[src/rtl/selector_pkg.sv]
// Shared types and helpers for the bipolar selector accumulator: selection
// encoding, control states and the symmetric saturating add.
package selector_pkg;

  typedef logic signed [1:0] sel_t;

  localparam sel_t SEL_POS  = 2'sb01;
  localparam sel_t SEL_NEG  = 2'sb11;
  localparam sel_t SEL_ZERO = 2'sb00;

  // Internal arithmetic width; wide enough for any sensible ACC_WIDTH.
  localparam int SUM_W = 32;

  typedef enum logic [1:0] {
    ACCUM,
    DRAIN,
    HOLD
  } state_t;

  function automatic sel_t to_sel(input logic result, input logic enable);
    if (enable)      return SEL_ZERO;
    else if (result) return SEL_NEG;
    else             return SEL_POS;
  endfunction

  // Symmetric clamp to +/-(2^(width-1)-1); the most negative code is never produced.
  function automatic logic signed [SUM_W-1:0] sat_add(
    input logic signed [SUM_W-1:0] acc,
    input sel_t                    sel,
    input int                      width
  );
    logic signed [SUM_W-1:0] one;
    logic signed [SUM_W-1:0] lim;
    logic signed [SUM_W-1:0] sum;
    one = 1;
    lim = (one <<< (width - 1)) - one;
    sum = acc + sel;
    if (sum > lim)       return lim;
    else if (sum < -lim) return -lim;
    else                 return sum;
  endfunction

endpackage

[src/rtl/selector_lane.sv]
// One channel: registered selection, saturating accumulator and the
// sign decode of the value the accumulator is about to take.
module selector_lane
  import selector_pkg::*;
#(
  parameter int ACC_WIDTH = 8
) (
  input  logic clk,
  input  logic rst_n,
  input  logic sample_i,
  input  logic clear_i,
  input  logic result_i,
  input  logic enable_i,
  input  logic tie_i,
  output sel_t sel_o,
  output logic clamp_o,
  output logic major_o
);

  sel_t                        sel_q, sel_d;
  logic signed [ACC_WIDTH-1:0] acc_q, acc_d;
  logic signed [SUM_W-1:0]     raw_sum;
  logic signed [SUM_W-1:0]     sat_sum;

  always_comb begin
    raw_sum = SUM_W'(acc_q) + SUM_W'(sel_q);
    sat_sum = sat_add(SUM_W'(acc_q), sel_q, ACC_WIDTH);
    clamp_o = (raw_sum != sat_sum);
    sel_d   = sample_i ? to_sel(result_i, enable_i) : SEL_ZERO;
    acc_d   = clear_i ? '0 : sat_sum[ACC_WIDTH-1:0];
    // Decode the post-add value so the bundle's final selection is counted.
    if (sat_sum < 0)       major_o = 1'b1;
    else if (sat_sum == 0) major_o = tie_i;
    else                   major_o = 1'b0;
  end

  // NOTE: sequential state uses non-blocking assignments so every register
  // samples pre-edge values regardless of process evaluation order.
  always_ff @(posedge clk or negedge rst_n) begin
    if (!rst_n) begin
      sel_q <= SEL_ZERO;
      acc_q <= '0;
    end else begin
      sel_q <= sel_d;
      acc_q <= acc_d;
    end
  end

  assign sel_o = sel_q;

endmodule

[src/rtl/selector_accum.sv]
// Bundle controller: samples per-core selections, accumulates them per
// channel and presents one majority bit per channel over valid/ready.
module selector_accum
  import selector_pkg::*;
#(
  parameter int NUM_CORES = 32,
  parameter int ACC_WIDTH = 8,
  parameter int CNT_WIDTH = 16
) (
  input  logic                   clk,
  input  logic                   rst_n,
  input  logic                   update,
  input  logic [NUM_CORES-1:0]   core_result_bits,
  input  logic [NUM_CORES-1:0]   core_enable_bits,
  input  logic                   finish,
  input  logic                   clear,
  input  logic [NUM_CORES-1:0]   tie_bits,
  output logic                   in_ready,
  output logic [2*NUM_CORES-1:0] sel_bits,
  output logic [NUM_CORES-1:0]   out_bits,
  output logic                   out_valid,
  input  logic                   out_ready,
  output logic                   sat_flag,
  output logic [CNT_WIDTH-1:0]   update_count
);

  state_t                 state_q, state_d;
  logic [CNT_WIDTH-1:0]   cnt_q, cnt_d;
  logic                   sat_q, sat_d;
  logic                   valid_q, valid_d;
  logic [NUM_CORES-1:0]   obits_q, obits_d;
  logic [NUM_CORES-1:0]   clamp, major;
  logic                   accept_upd, accept_fin, handshake, lane_clear;

  assign in_ready   = (state_q == ACCUM);
  assign accept_upd = update & in_ready & ~clear;
  assign accept_fin = finish & in_ready & ~clear;
  assign handshake  = valid_q & out_ready;
  assign lane_clear = clear | handshake;

  for (genvar i = 0; i < NUM_CORES; i++) begin : g_lane
    sel_t lane_sel;
    selector_lane #(.ACC_WIDTH(ACC_WIDTH)) u_lane (
      .clk      (clk),
      .rst_n    (rst_n),
      .sample_i (accept_upd),
      .clear_i  (lane_clear),
      .result_i (core_result_bits[i]),
      .enable_i (core_enable_bits[i]),
      .tie_i    (tie_bits[i]),
      .sel_o    (lane_sel),
      .clamp_o  (clamp[i]),
      .major_o  (major[i])
    );
    assign sel_bits[2*i +: 2] = lane_sel;
  end

  // NOTE: every output of this block gets a default first, so no path can
  // leave one unassigned and infer a latch.
  always_comb begin
    state_d = state_q;
    cnt_d   = cnt_q;
    sat_d   = sat_q | (|clamp);
    valid_d = valid_q;
    obits_d = obits_q;
    unique case (state_q)
      ACCUM: begin
        if (accept_upd && cnt_q != '1) cnt_d = cnt_q + CNT_WIDTH'(1);
        if (accept_fin) state_d = DRAIN;
      end
      DRAIN: begin
        obits_d = major;
        valid_d = 1'b1;
        state_d = HOLD;
      end
      HOLD: begin
        if (out_ready) begin
          valid_d = 1'b0;
          cnt_d   = '0;
          sat_d   = 1'b0;
          state_d = ACCUM;
        end
      end
      default: state_d = ACCUM;
    endcase
    // Abort wins over everything, including an in-flight selection.
    if (clear) begin
      state_d = ACCUM;
      cnt_d   = '0;
      sat_d   = 1'b0;
      valid_d = 1'b0;
    end
  end

  always_ff @(posedge clk or negedge rst_n) begin
    if (!rst_n) begin
      state_q <= ACCUM;
      cnt_q   <= '0;
      sat_q   <= 1'b0;
      valid_q <= 1'b0;
      obits_q <= '0;
    end else begin
      state_q <= state_d;
      cnt_q   <= cnt_d;
      sat_q   <= sat_d;
      valid_q <= valid_d;
      obits_q <= obits_d;
    end
  end

  assign out_bits     = obits_q;
  assign out_valid    = valid_q;
  assign sat_flag     = sat_q;
  assign update_count = cnt_q;

endmodule

[config.mk]
export PLATFORM = asap7
export DESIGN_NAME = selector_accum
export DESIGN_NICKNAME = d
export VERILOG_FILES = /design/src/rtl/selector_pkg.sv /design/src/rtl/selector_lane.sv /design/src/rtl/selector_accum.sv
export SDC_FILE = /design/constraint.sdc
export NUM_CORES = 1
export LEC_CHECK = 0
export BUFFER_PORTS_ARGS = -buffer_cell BUFx4_ASAP7_75t_R
export CELL_PAD_IN_SITES_DETAIL_PLACEMENT = 0
export CELL_PAD_IN_SITES_GLOBAL_PLACEMENT = 1
export CORE_ASPECT_RATIO = 0.8
export CORE_MARGIN = 2
export CORE_UTILIZATION = 45
export CORNER = TC
export DETAILED_ROUTE_END_ITERATION = 6
export GPL_TIMING_DRIVEN = 0
export PLACE_DENSITY = 0.86
export SETUP_SLACK_MARGIN = 5.0
export SYNTH_ARGS = -nofsm -noshare
export SYNTH_HDL_FRONTEND = slang
export SYNTH_HIERARCHICAL = 1
export SYNTH_MINIMUM_KEEP_SIZE = 0
export SYNTH_SLANG_ARGS = --single-unit
[constraint.sdc]
# times in ps, capacitances in fF
create_clock -name clk -period 730 [get_ports clk]
set_clock_uncertainty 10 [all_clocks]
set_input_delay 182.5 -clock clk [delete_from_list [all_inputs] [get_ports clk]]
set_output_delay 182.5 -clock clk [all_outputs]
set_load 1 [all_outputs]
==> run metrics, run 1 <==
status finished, final reports clean; Final ANT Viol Nets 0; Syn Area/Cell 0.1280 um2; Routed WL per cell 2.260 um; DR vias/cell 7.665; CORE AREA 0.001009 mm2; Reg2Reg Setup Slack 177 ps; R2R cell count 14; row count 105; Die X 39.69 um; Die Ht 32.55 um; ANT cells 0; NumNets Final 4337; PostCTS Resize Cnt 0; Cell Count, Final, Fillers Out 4451; Max stage delay cell, worst path DFFASRHQNx1; clock insertion delay at the later pin of the skew report 102 ps; post-synth top area share 30.76%; post-route minimum period 553.5 ps; top post-synthesis cells by area DFFASRHQNx1, AND2x2, OA21x2; Top Ports 217; CP arrival 631 ps; flops & latches, synth 372; GP Congestion 0.5750; post-synthesis cell count 3581; RR Endpoint sat_flag; total global-route track usage 9.005%; slowest stage delay, CP 68 ps; Static Leak 441.9 nW; Yosys warning total 64; total grt overflow 0; placed cell count 4406; Slew headroom 13.61%; Setup Viol. Count Final 0; Cell Area, Synth 458.5 um2; DRC 0; Initial Utilization 45.44%; CTS root buf BUFx8; TritonCTS clock tree done; critical path launch point type flop; HP Class reg -> reg; Top Layer Used M5; drt first pass iters 4; largest net degree at the start of global routing 109; WHS Path Cells 1; sequential share of the synthesized area 30.76%; post-synth cell types 39; endpoint type of the worst setup path flop; worst hold path endpoint update_count[3]; Vias 34118; Post-CTS Setup Bufs 0; Final Max Slew Viols 0; M4 WL 927 um; vias in the first global route 29667; Total Neg Setup Slack 0 ps; register area 141.0 um2; CTS sink cnt 372; Die Area 0.001292 mm2; RSZ-0062 raised after global routing false; Max-Cap Viols 0; M3 Wirelength 4846 um; CTS clk-pin slew, worst paths 22 ps; CTS Buffer Depth 3; WS Path Type reg -> reg; Filler cells 5440; Max Clock Freq 1.807 GHz; HP Start update_count[3]; CP cell instances BUFx6f, OA21x2, OA21x2, OR3x1, AO22x1, FAx1, BUFx2, OR2x2, NAND2x1, AO31x2, OR4x1, OR5x1, OR4x1, OA21x2; wire length on M2 4071 um; hold_buf cts 0; P&R area growth vs syn 12.63%; Worst Max-Slew Pin Slew 276.4 ps; critical-path maximum fanout 10; hold slack 53.27 ps; worst vdd ir 2.816 mV; H-tree levels 1; WL final 10060 um; worst r2r src g_lane[22].u_lane/acc_q[2]; Hold Vio Cnt, Final 0; Inserted Clock Buffers 23; overall power 1.744 mW; period utilisation layout 75.82%; IO buf count 215; Multi-input gate area 274.7 um2; Worst Path Required 807 ps; most frequent CP cell OA21x2; pwr dens 3377 mW/mm2; Detailed Route Iter0 Violations 931; HPWL Detailed 7581 um; largest area contributor in the netlist DFFASRHQNx1; share of layout cells above drive strength 1 38.73%; global-route wire length before repair 15590 um
-- flip-flops by register name, summed over array words and instances, names as in the netlist --
name	cells
out_valid	1
g_lane.u_lane/sel_o	64
out_bits	32
sat_flag	1
g_lane.u_lane/acc_q	256
state_q	2
update_count	16
-- cell usage after synthesis --
cell           n
XOR2x2        64
OR5x1         67
OR4x1         75
AOI21x1        5
DFFASRHQNx1  372
OA22x2        32
OR3x1        144
AOI221x1      32
NOR2x1       132
AO22x1        32
OR2x2        130
OA211x2      161
INVx2         64
BUFx2        111
AND4x1        97
NOR3x1        34
AND3x1       194
BUFx3         32
XNOR2x2      128
AOI22x1        2
OAI21x1      104
OAI22x1        1
MAJx2         64
OR4x2          2
BUFx4f        32
INVx1        409
AO31x2        32
AND2x2       260
AO21x1       229
AO221x1       33
AOI211x1       6
BUFx6f        35
OA21x2       202
NAND2x1      162
NOR2x2         2
AO32x1         1
FAx1          64
OR2x4          2
TIEHIx1       33
-- worst max-delay path, delay by kind of cell (launching register included) --
kind,cells,cell delay (ps)
AO/OA/AOI/OAI,5,135
flip-flops,1,68
AND/OR/NAND/NOR,6,216
buffers and inverters,2,66
adder cells (fa/ha/maj),1,38
-- stage by stage --
stage	instance area, um2	util [%]	worst slack, ps
2_1_floorplan	473.3	-	192.8
3_3_place_gp	502.9	49.85	40.04
5_1_grt	516.4	51.18	151.2
6_report	516.4	51.18	176.5
3_5_place_dp	506.0	50.15	164.2
4_1_cts	515.4	51.08	171.2
-- layout by cell type, fill, tap and decap left out, types with 34 or more instances in the layout --
master,n
INVx1,409
BUFx4,214
BUFx6f,35
OR5x1,67
FAx1,64
OA21x2,202
OR3x1,144
AND3x1,194
OR2x2,130
AO21x1,228
AND2x2,260
OA211x2,161
XNOR2x2,128
NAND2x1,162
XOR2x2,64
DFFASRHQNx1,372
OAI21x1,104
NOR3x1,34
TIEHIx1,372
BUFx2,112
INVx2,64
OR4x1,75
AND4x1,97
NOR2x1,132
MAJx2,64
-- power breakdown --
part	switching, mW	leakage (nW)	internal [mW]
clock network	0.236	14.3	0.249
logic	0.353	372	0.381
registers	0.0569	55.3	0.468
-- cells by family (layout without fill, tap and decap cells) --
family | after synthesis | after routing | share of synthesized area [%]
XOR/XNOR | 192 | 192 | 6.716
buffers and inverters | 683 | 951 | 9.019
flip-flops | 372 | 372 | 30.76
adder cells (fa/ha/maj) | 128 | 128 | 4.681
AND/OR/NAND/NOR | 1301 | 1301 | 26.39
other | 33 | 372 | 0.3148
AO/OA/AOI/OAI | 872 | 872 | 22.12
-- routing by layer --
| metal | global-route usage, % | up-vias |
|---|---|---|
| M7 | 0 | - |
| M6 | 0 | 0 |
| M5 | 1.120 | 0 |
| M4 | 2.144 | 211 |
| M3 | 17.81 | 1794 |
| M2 | 22.78 | 19133 |
| M1 | - | 12980 |
-- how the worst max path moves through the flow --
| stage | depth (start not counted) | slack [ps] | endpoint | from |
|---|---|---|---|---|
| detailed placement | 7 | 164 | update_count[10] | clear |
| floorplan | 4 | 193 | g_lane[0].u_lane/acc_q[2] | clear |
| global placement | 4 | 40 | g_lane[19].u_lane/acc_q[2] | clear |
| global route | 14 | 151 | sat_flag | g_lane[12].u_lane/acc_q[2] |
| CTS | 14 | 171 | sat_flag | g_lane[12].u_lane/acc_q[2] |
| finish | 14 | 177 | sat_flag | g_lane[22].u_lane/acc_q[2] |
-- cell type report --
| type | count | share of cell area (%) |
|---|---|---|
| multi-input combinational | 2493 | 53.19 |
| tap | 263 | 1.485 |
| sequential | 372 | 27.31 |
| clock inverter | 11 | 0.1977 |
| tie | 372 | 3.151 |
| timing repair buffer | 226 | 5.032 |
| inverter | 473 | 4.187 |
| clock buffer | 31 | 1.624 |
| buffer | 210 | 3.820 |
Note: power is estimated with default switching activity, not from simulation.
==> inputs of run 2 (changes only) <==
clock period = 470 ps   (was 730 ps; I/O delays follow)
==> run metrics, run 2 (synthesis results as in run 1) <==
status finished with violations; failing checks setup timing; IO buf count 215 (unchanged); commonest non-fill, non-tap cells in the layout INVx1, DFFASRHQNx1, TIEHIx1; Initial Utilization 45.44% (unchanged); Top Ports 217 (unchanged); most frequent CP cell OA21x2; hold slack 21.66 ps (-31.62 ps); Worst Max-Slew Pin Slew 303.2 ps (+26.72 ps); Vias 34299 (+0.53%); Top Layer Used M5; global-route wire length before repair 15840 um (+1.6%); CP cell instances BUFx6f, OA21x2, OA21x2, OR3x1, AO22x2, FAx1, BUFx3, OR2x2, NAND2x1, AO31x2, OR4x1, OR5x1, OR4x1, OA21x2; wire length on M2 4097 um (+0.64%); Hold Vio Cnt, Final 0 (unchanged); final core utilization 51.82% (+0.64 points); share of layout cells above drive strength 1 40.08% (+1.4 points); Die Ht 32.55 um (unchanged); clock insertion delay at the later pin of the skew report 100 ps (-2 ps); NumNets Final 4403 (+1.5%); R2R cell count 14 (unchanged); Cell Count, Final, Fillers Out 4517 (+1.5%); worst vdd ir 3.275 mV (+16%); Max Clock Freq 1.937 GHz (+7.2%); total grt overflow 0 (unchanged); WL final 10140 um (+0.74%); Static Leak 455.6 nW (+3.1%); ANT cells 0 (unchanged); Reg2Reg Setup Slack -46 ps (-223 ps); endpoint type of the worst setup path flop; M4 WL 940 um (+1.4%); RSZ-0062 raised after global routing true; total global-route track usage 9.120% (+0.12 points); Crit path max-delay family simple AND/OR/NAND/NOR gates; vias in the first global route 30179 (+1.7%); pwr dens 5214 mW/mm2 (+54%); drt first pass iters 4 (unchanged); H-tree levels 1 (unchanged); TritonCTS clock tree done; CTS Buffer Depth 3 (unchanged); Biggest register g_lane.u_lane/acc_q; P&R area growth vs syn 14.04%; CTS root buf BUFx8; Die X 39.69 um (unchanged); Slew headroom 5.264% (-8.4 points); placed cell count 4407 (+0.023%); most common cell after layout, fill and taps aside INVx1; CTS clk-pin slew, worst paths 18 ps (-3 ps); Setup Viol. Count Final 1 (+1); Final ANT Viol Nets 0 (unchanged); row count 105 (unchanged); CP arrival 591 ps (-40 ps); pre-CTS setup slack -68.62 ps (-232.8 ps); CP Buf/Inv Count 2 (unchanged); Largest register FFs 256 (unchanged); WS Path Type reg -> reg; Routed WL per cell 2.244 um (-0.74%); post-route minimum period 516.3 ps (-37.16 ps); Worst Path Required 545 ps (-263 ps); CORE AREA 0.001009 mm2 (unchanged); Inserted Clock Buffers 23 (unchanged); fin worst setup slack -46.32 ps (-222.8 ps); M3 Wirelength 4866 um (+0.41%); DRC 0 (unchanged); Max stage delay cell, worst path DFFASRHQNx1; RR Endpoint sat_flag; period utilisation layout 109.9% (+34 points); DR vias/cell 7.593 (-0.94%); critical path launch point type flop; GP Congestion 0.5903 (+2.7%); Final Max Slew Viols 0 (unchanged); HPWL Detailed 7645 um (+0.84%); slowest stage delay, CP 66 ps (-2 ps); CTS sink cnt 372 (unchanged); worst r2r src g_lane[23].u_lane/acc_q[2]; critical-path maximum fanout 8 (-2); HP Class in -> async; largest net degree at the start of global routing 100 (-8.3%); Detailed Route Iter0 Violations 1144 (+23%); Die Area 0.001292 mm2 (unchanged); overall power 2.726 mW (+56%); Max-Cap Viols 0 (unchanged)
[run 2: cell types whose count changed in the layout (fill, tap and decap cells not counted), sizes merged]
cell	delta
BUF	+67
INV	-1
[run 2: through the flow]
stage / area, um2 / TNS, ps
floorplan: 473.7 / -267.1
global placement: 503.3 / -34132
detailed placement: 506.8 / -323.2
CTS: 522.2 / -50.63
global route: 522.8 / -65.17
finish: 522.8 / -46.32
[run 2: repair_timing]
action | 4_1_cts | 5_1_grt
setup buffers | 65 | 0
pin swaps | 25 | 0
hold buffers | 1 | 0
setup endpoints to repair | 1 | 1
hold endpoints to repair | 1 | 0
gates resized for setup | 15 | 1
[run 2: where the power goes]
part / switching, mW / internal (mW) / total [mW]
Clock: 0.366 / 0.386 / 0.752
Combinational: 0.554 / 0.608 / 1.16
Sequential: 0.0855 / 0.727 / 0.813
[run 2: layer usage]
layer | vias up | global-route usage [%]
M7 | - | 0
M6 | 0 | 0
M5 | 0 | 1.202
M4 | 207 | 2.038
M3 | 1807 | 17.95
M2 | 19173 | 23.24
M1 | 13112 | -
[run 2: worst register-to-register path: cells and delay by family, from the launching register on]
family	cells	stage delay (ps)
buf+inv	2	58
compound gates	5	129
fa+ha+maj	1	37
simple gates	6	203
flops	1	66
[run 2: how the worst max path moves through the flow]
| stage | to | start | cells after the start |
|---|---|---|---|
| finish | sat_flag | g_lane[23].u_lane/acc_q[2] | 14 |
| CTS | sat_flag | g_lane[29].u_lane/acc_q[2] | 14 |
| floorplan | sat_flag | g_lane[29].u_lane/acc_q[2] | 14 |
| detailed placement | sat_flag | g_lane[29].u_lane/acc_q[2] | 14 |
| global route | sat_flag | g_lane[12].u_lane/sel_o[1] | 13 |
| global placement | g_lane[18].u_lane/acc_q[2] | clear | 4 |
[run 2: area by class of cell]
cell class,instances,area (um2)
timing repair buffer,292,31.83
sequential,372,141.0
fill,5395,486.0
buffer,210,20.06
tie,372,16.27
tap,263,7.669
clock inverter,10,0.9623
clock buffer,32,8.427
multi-input combinational,2493,274.9
inverter,473,21.70
==> inputs of run 3 (changes only) <==
CELL_PAD_IN_SITES_DETAIL_PLACEMENT = 1   (was 0)
CELL_PAD_IN_SITES_GLOBAL_PLACEMENT = 2   (was 1)
CORE_UTILIZATION = 37   (was 45)
SKIP_LAST_GASP = 1   (was not set)
==> run metrics, run 3 (synthesis results as in run 1) <==
total grt overflow 0 (unchanged); vias in the first global route 31748 (+5.2%); final core utilization 42.56% (-9.3 points); period utilisation layout 110.5% (+0.63 points); Final Max Slew Viols 0 (unchanged); failing checks setup timing; DRC 0 (unchanged); placed cell count 4434 (+0.61%); GRT M2 Usage 21.11% (-2.1 points); Top Ports 217 (unchanged); status finished with violations; most common cell after layout, fill and taps aside INVx1; WL final 11240 um (+11%); pwr dens 5268 mW/mm2 (+1.0%); CTS sink cnt 372 (unchanged); Cell Count, Final, Fillers Out 4535 (+0.40%); ANT cells 0 (unchanged); Static Leak 454.4 nW (-0.26%); Slew headroom 1.510% (-3.8 points); Routed WL per cell 2.479 um (+10%); busiest grt layer M2; clock insertion delay at the later pin of the skew report 102 ps (+2 ps); IO buf count 215 (unchanged); Biggest register g_lane.u_lane/acc_q; drt first pass iters 4 (unchanged); Vias 34657 (+1.0%); CTS clk-pin slew, worst paths 18 ps (about the same); M4 WL 778 um (-17%); fin worst setup slack -49.27 ps (-2.946 ps); Final ANT Viol Nets 0 (unchanged); HP Class in -> async; TritonCTS clock tree done; share of layout cells above drive strength 1 39.92% (-0.16 points); M3 Wirelength 5486 um (+13%); Setup Viol. Count Final 1 (unchanged); M4 GRT Util 1.571% (-0.47 points); CORE AREA 0.001230 mm2 (+22%); critical path launch point type flop; P&R area growth vs syn 14.15% (about the same); NumNets Final 4394 (-0.20%); commonest non-fill, non-tap cells in the layout INVx1, DFFASRHQNx1, TIEHIx1; Die Area 0.001538 mm2 (+19%); grt M3 use 17.15% (-0.81 points); Total Neg Setup Slack -49.27 ps (-2.946 ps); Die Ht 35.48 um (+9.0%); GP Congestion 0.5784 (-2.0%); RSZ-0062 raised after global routing true; DR vias/cell 7.642 (+0.64%); worst vdd ir 2.396 mV (-27%); largest net degree at the start of global routing 105 (+5.0%); endpoint type of the worst setup path flop; global-route wire length before repair 17240 um (+8.8%); Initial Utilization 37.29% (-8.2 points); CTS Buffer Depth 3 (unchanged); WS Path Type reg -> reg; Max Clock Freq 1.926 GHz (-0.57%); critical-path maximum fanout 6 (-2); total global-route track usage 8.441% (-0.68 points); Largest register FFs 256 (unchanged); Worst Path Required 553 ps (+8 ps); Inserted Clock Buffers 24 (+4.3%); Die X 43.36 um (+9.2%); Hold Vio Cnt, Final 0 (unchanged); CP arrival 602 ps (+11 ps); H-tree levels 1 (unchanged); Filler cells 7838 (+45%); row count 116 (+10%); HPWL Detailed 8498 um (+11%); Max-Cap Viols 0 (unchanged); CTS root buf BUFx8; Detailed Route Iter0 Violations 920 (-20%); wire length on M2 4716 um (+15%); Worst Max-Slew Pin Slew 315.2 ps (+12.01 ps); hold slack 19.43 ps (-2.226 ps); post-route minimum period 519.3 ps (+2.946 ps)
## run 3: path summary, 6_finish.rpt
path | cells after the start | start | end | slack (ps)
worst max register to register | 13 | g_lane[21].u_lane/sel_o[1] | sat_flag | -49
max in group asynchronous | 4 | rst_n | g_lane[0].u_lane/acc_q[3] | 175
min in group clk | 2 | clear | state_q[1] | 25
worst min register to register | 1 | update_count[1] | update_count[1] | 52
worst min-delay path | 2 | rst_n | g_lane[18].u_lane/sel_o[1] | 19
worst max-delay path | 13 | g_lane[21].u_lane/sel_o[1] | sat_flag | -49
## run 3: cell type report
class	instances	area [um2]	area share [%]
tap	291	8.486	1.621
timing repair buffer	282	30.95	5.915
clock buffer	33	8.792	1.680
multi-input combinational	2493	275.0	52.55
clock inverter	9	1.064	0.2034
tie	372	16.27	3.109
buffer	210	20.03	3.828
sequential	372	141.0	26.95
inverter	473	21.70	4.146
## run 3: layer usage
layer,vias up,share of wire [%]
M7,-,0
M6,0,0
M5,0,2.3
M4,213,6.9
M3,1490,49
M2,19859,42
M1,13095,-
## run 3: repair_timing
| action | in CTS | in global routing |
|---|---|---|
| setup endpoints to repair | 1 | 1 |
| pin swaps | 9 | 8 |
| cloned | 0 | 0 |
| setup buffers | 42 | 13 |
| hold buffers | 0 | 1 |
| hold endpoints to repair | 0 | 13 |
| gates resized for setup | 12 | 2 |
## run 3: through the flow
stage | setup slack (ps) | instance area, um2 | power [mW]
floorplan | -9.809 | 473.7 | 1.741
global placement | -175.3 | 504.1 | 1.968
detailed placement | -69.12 | 507.1 | 1.978
CTS | -59.72 | 520.9 | 2.772
global route | -68.90 | 523.3 | 2.868
finish | -49.27 | 523.3 | 2.757
## run 3: worst max-delay path, stage by stage (launching register included)
cell and delay, ps:
DFFASRHQNx1 84, OA21x2 32, OA21x2 28, OR3x1 29, AO22x2 28, FAx1 36, BUFx3 29, OR2x2 26
NAND2x1 11, AO31x2 24, OR4x1 44, OR5x1 59, OR4x1 42, OA21x2 24
## run 3: power breakdown
| group | total (mW) | internal (mW) | switching, mW |
|---|---|---|---|
| Clock | 0.775 | 0.402 | 0.374 |
| Combinational | 1.17 | 0.606 | 0.562 |
| Sequential | 0.814 | 0.727 | 0.0866 |
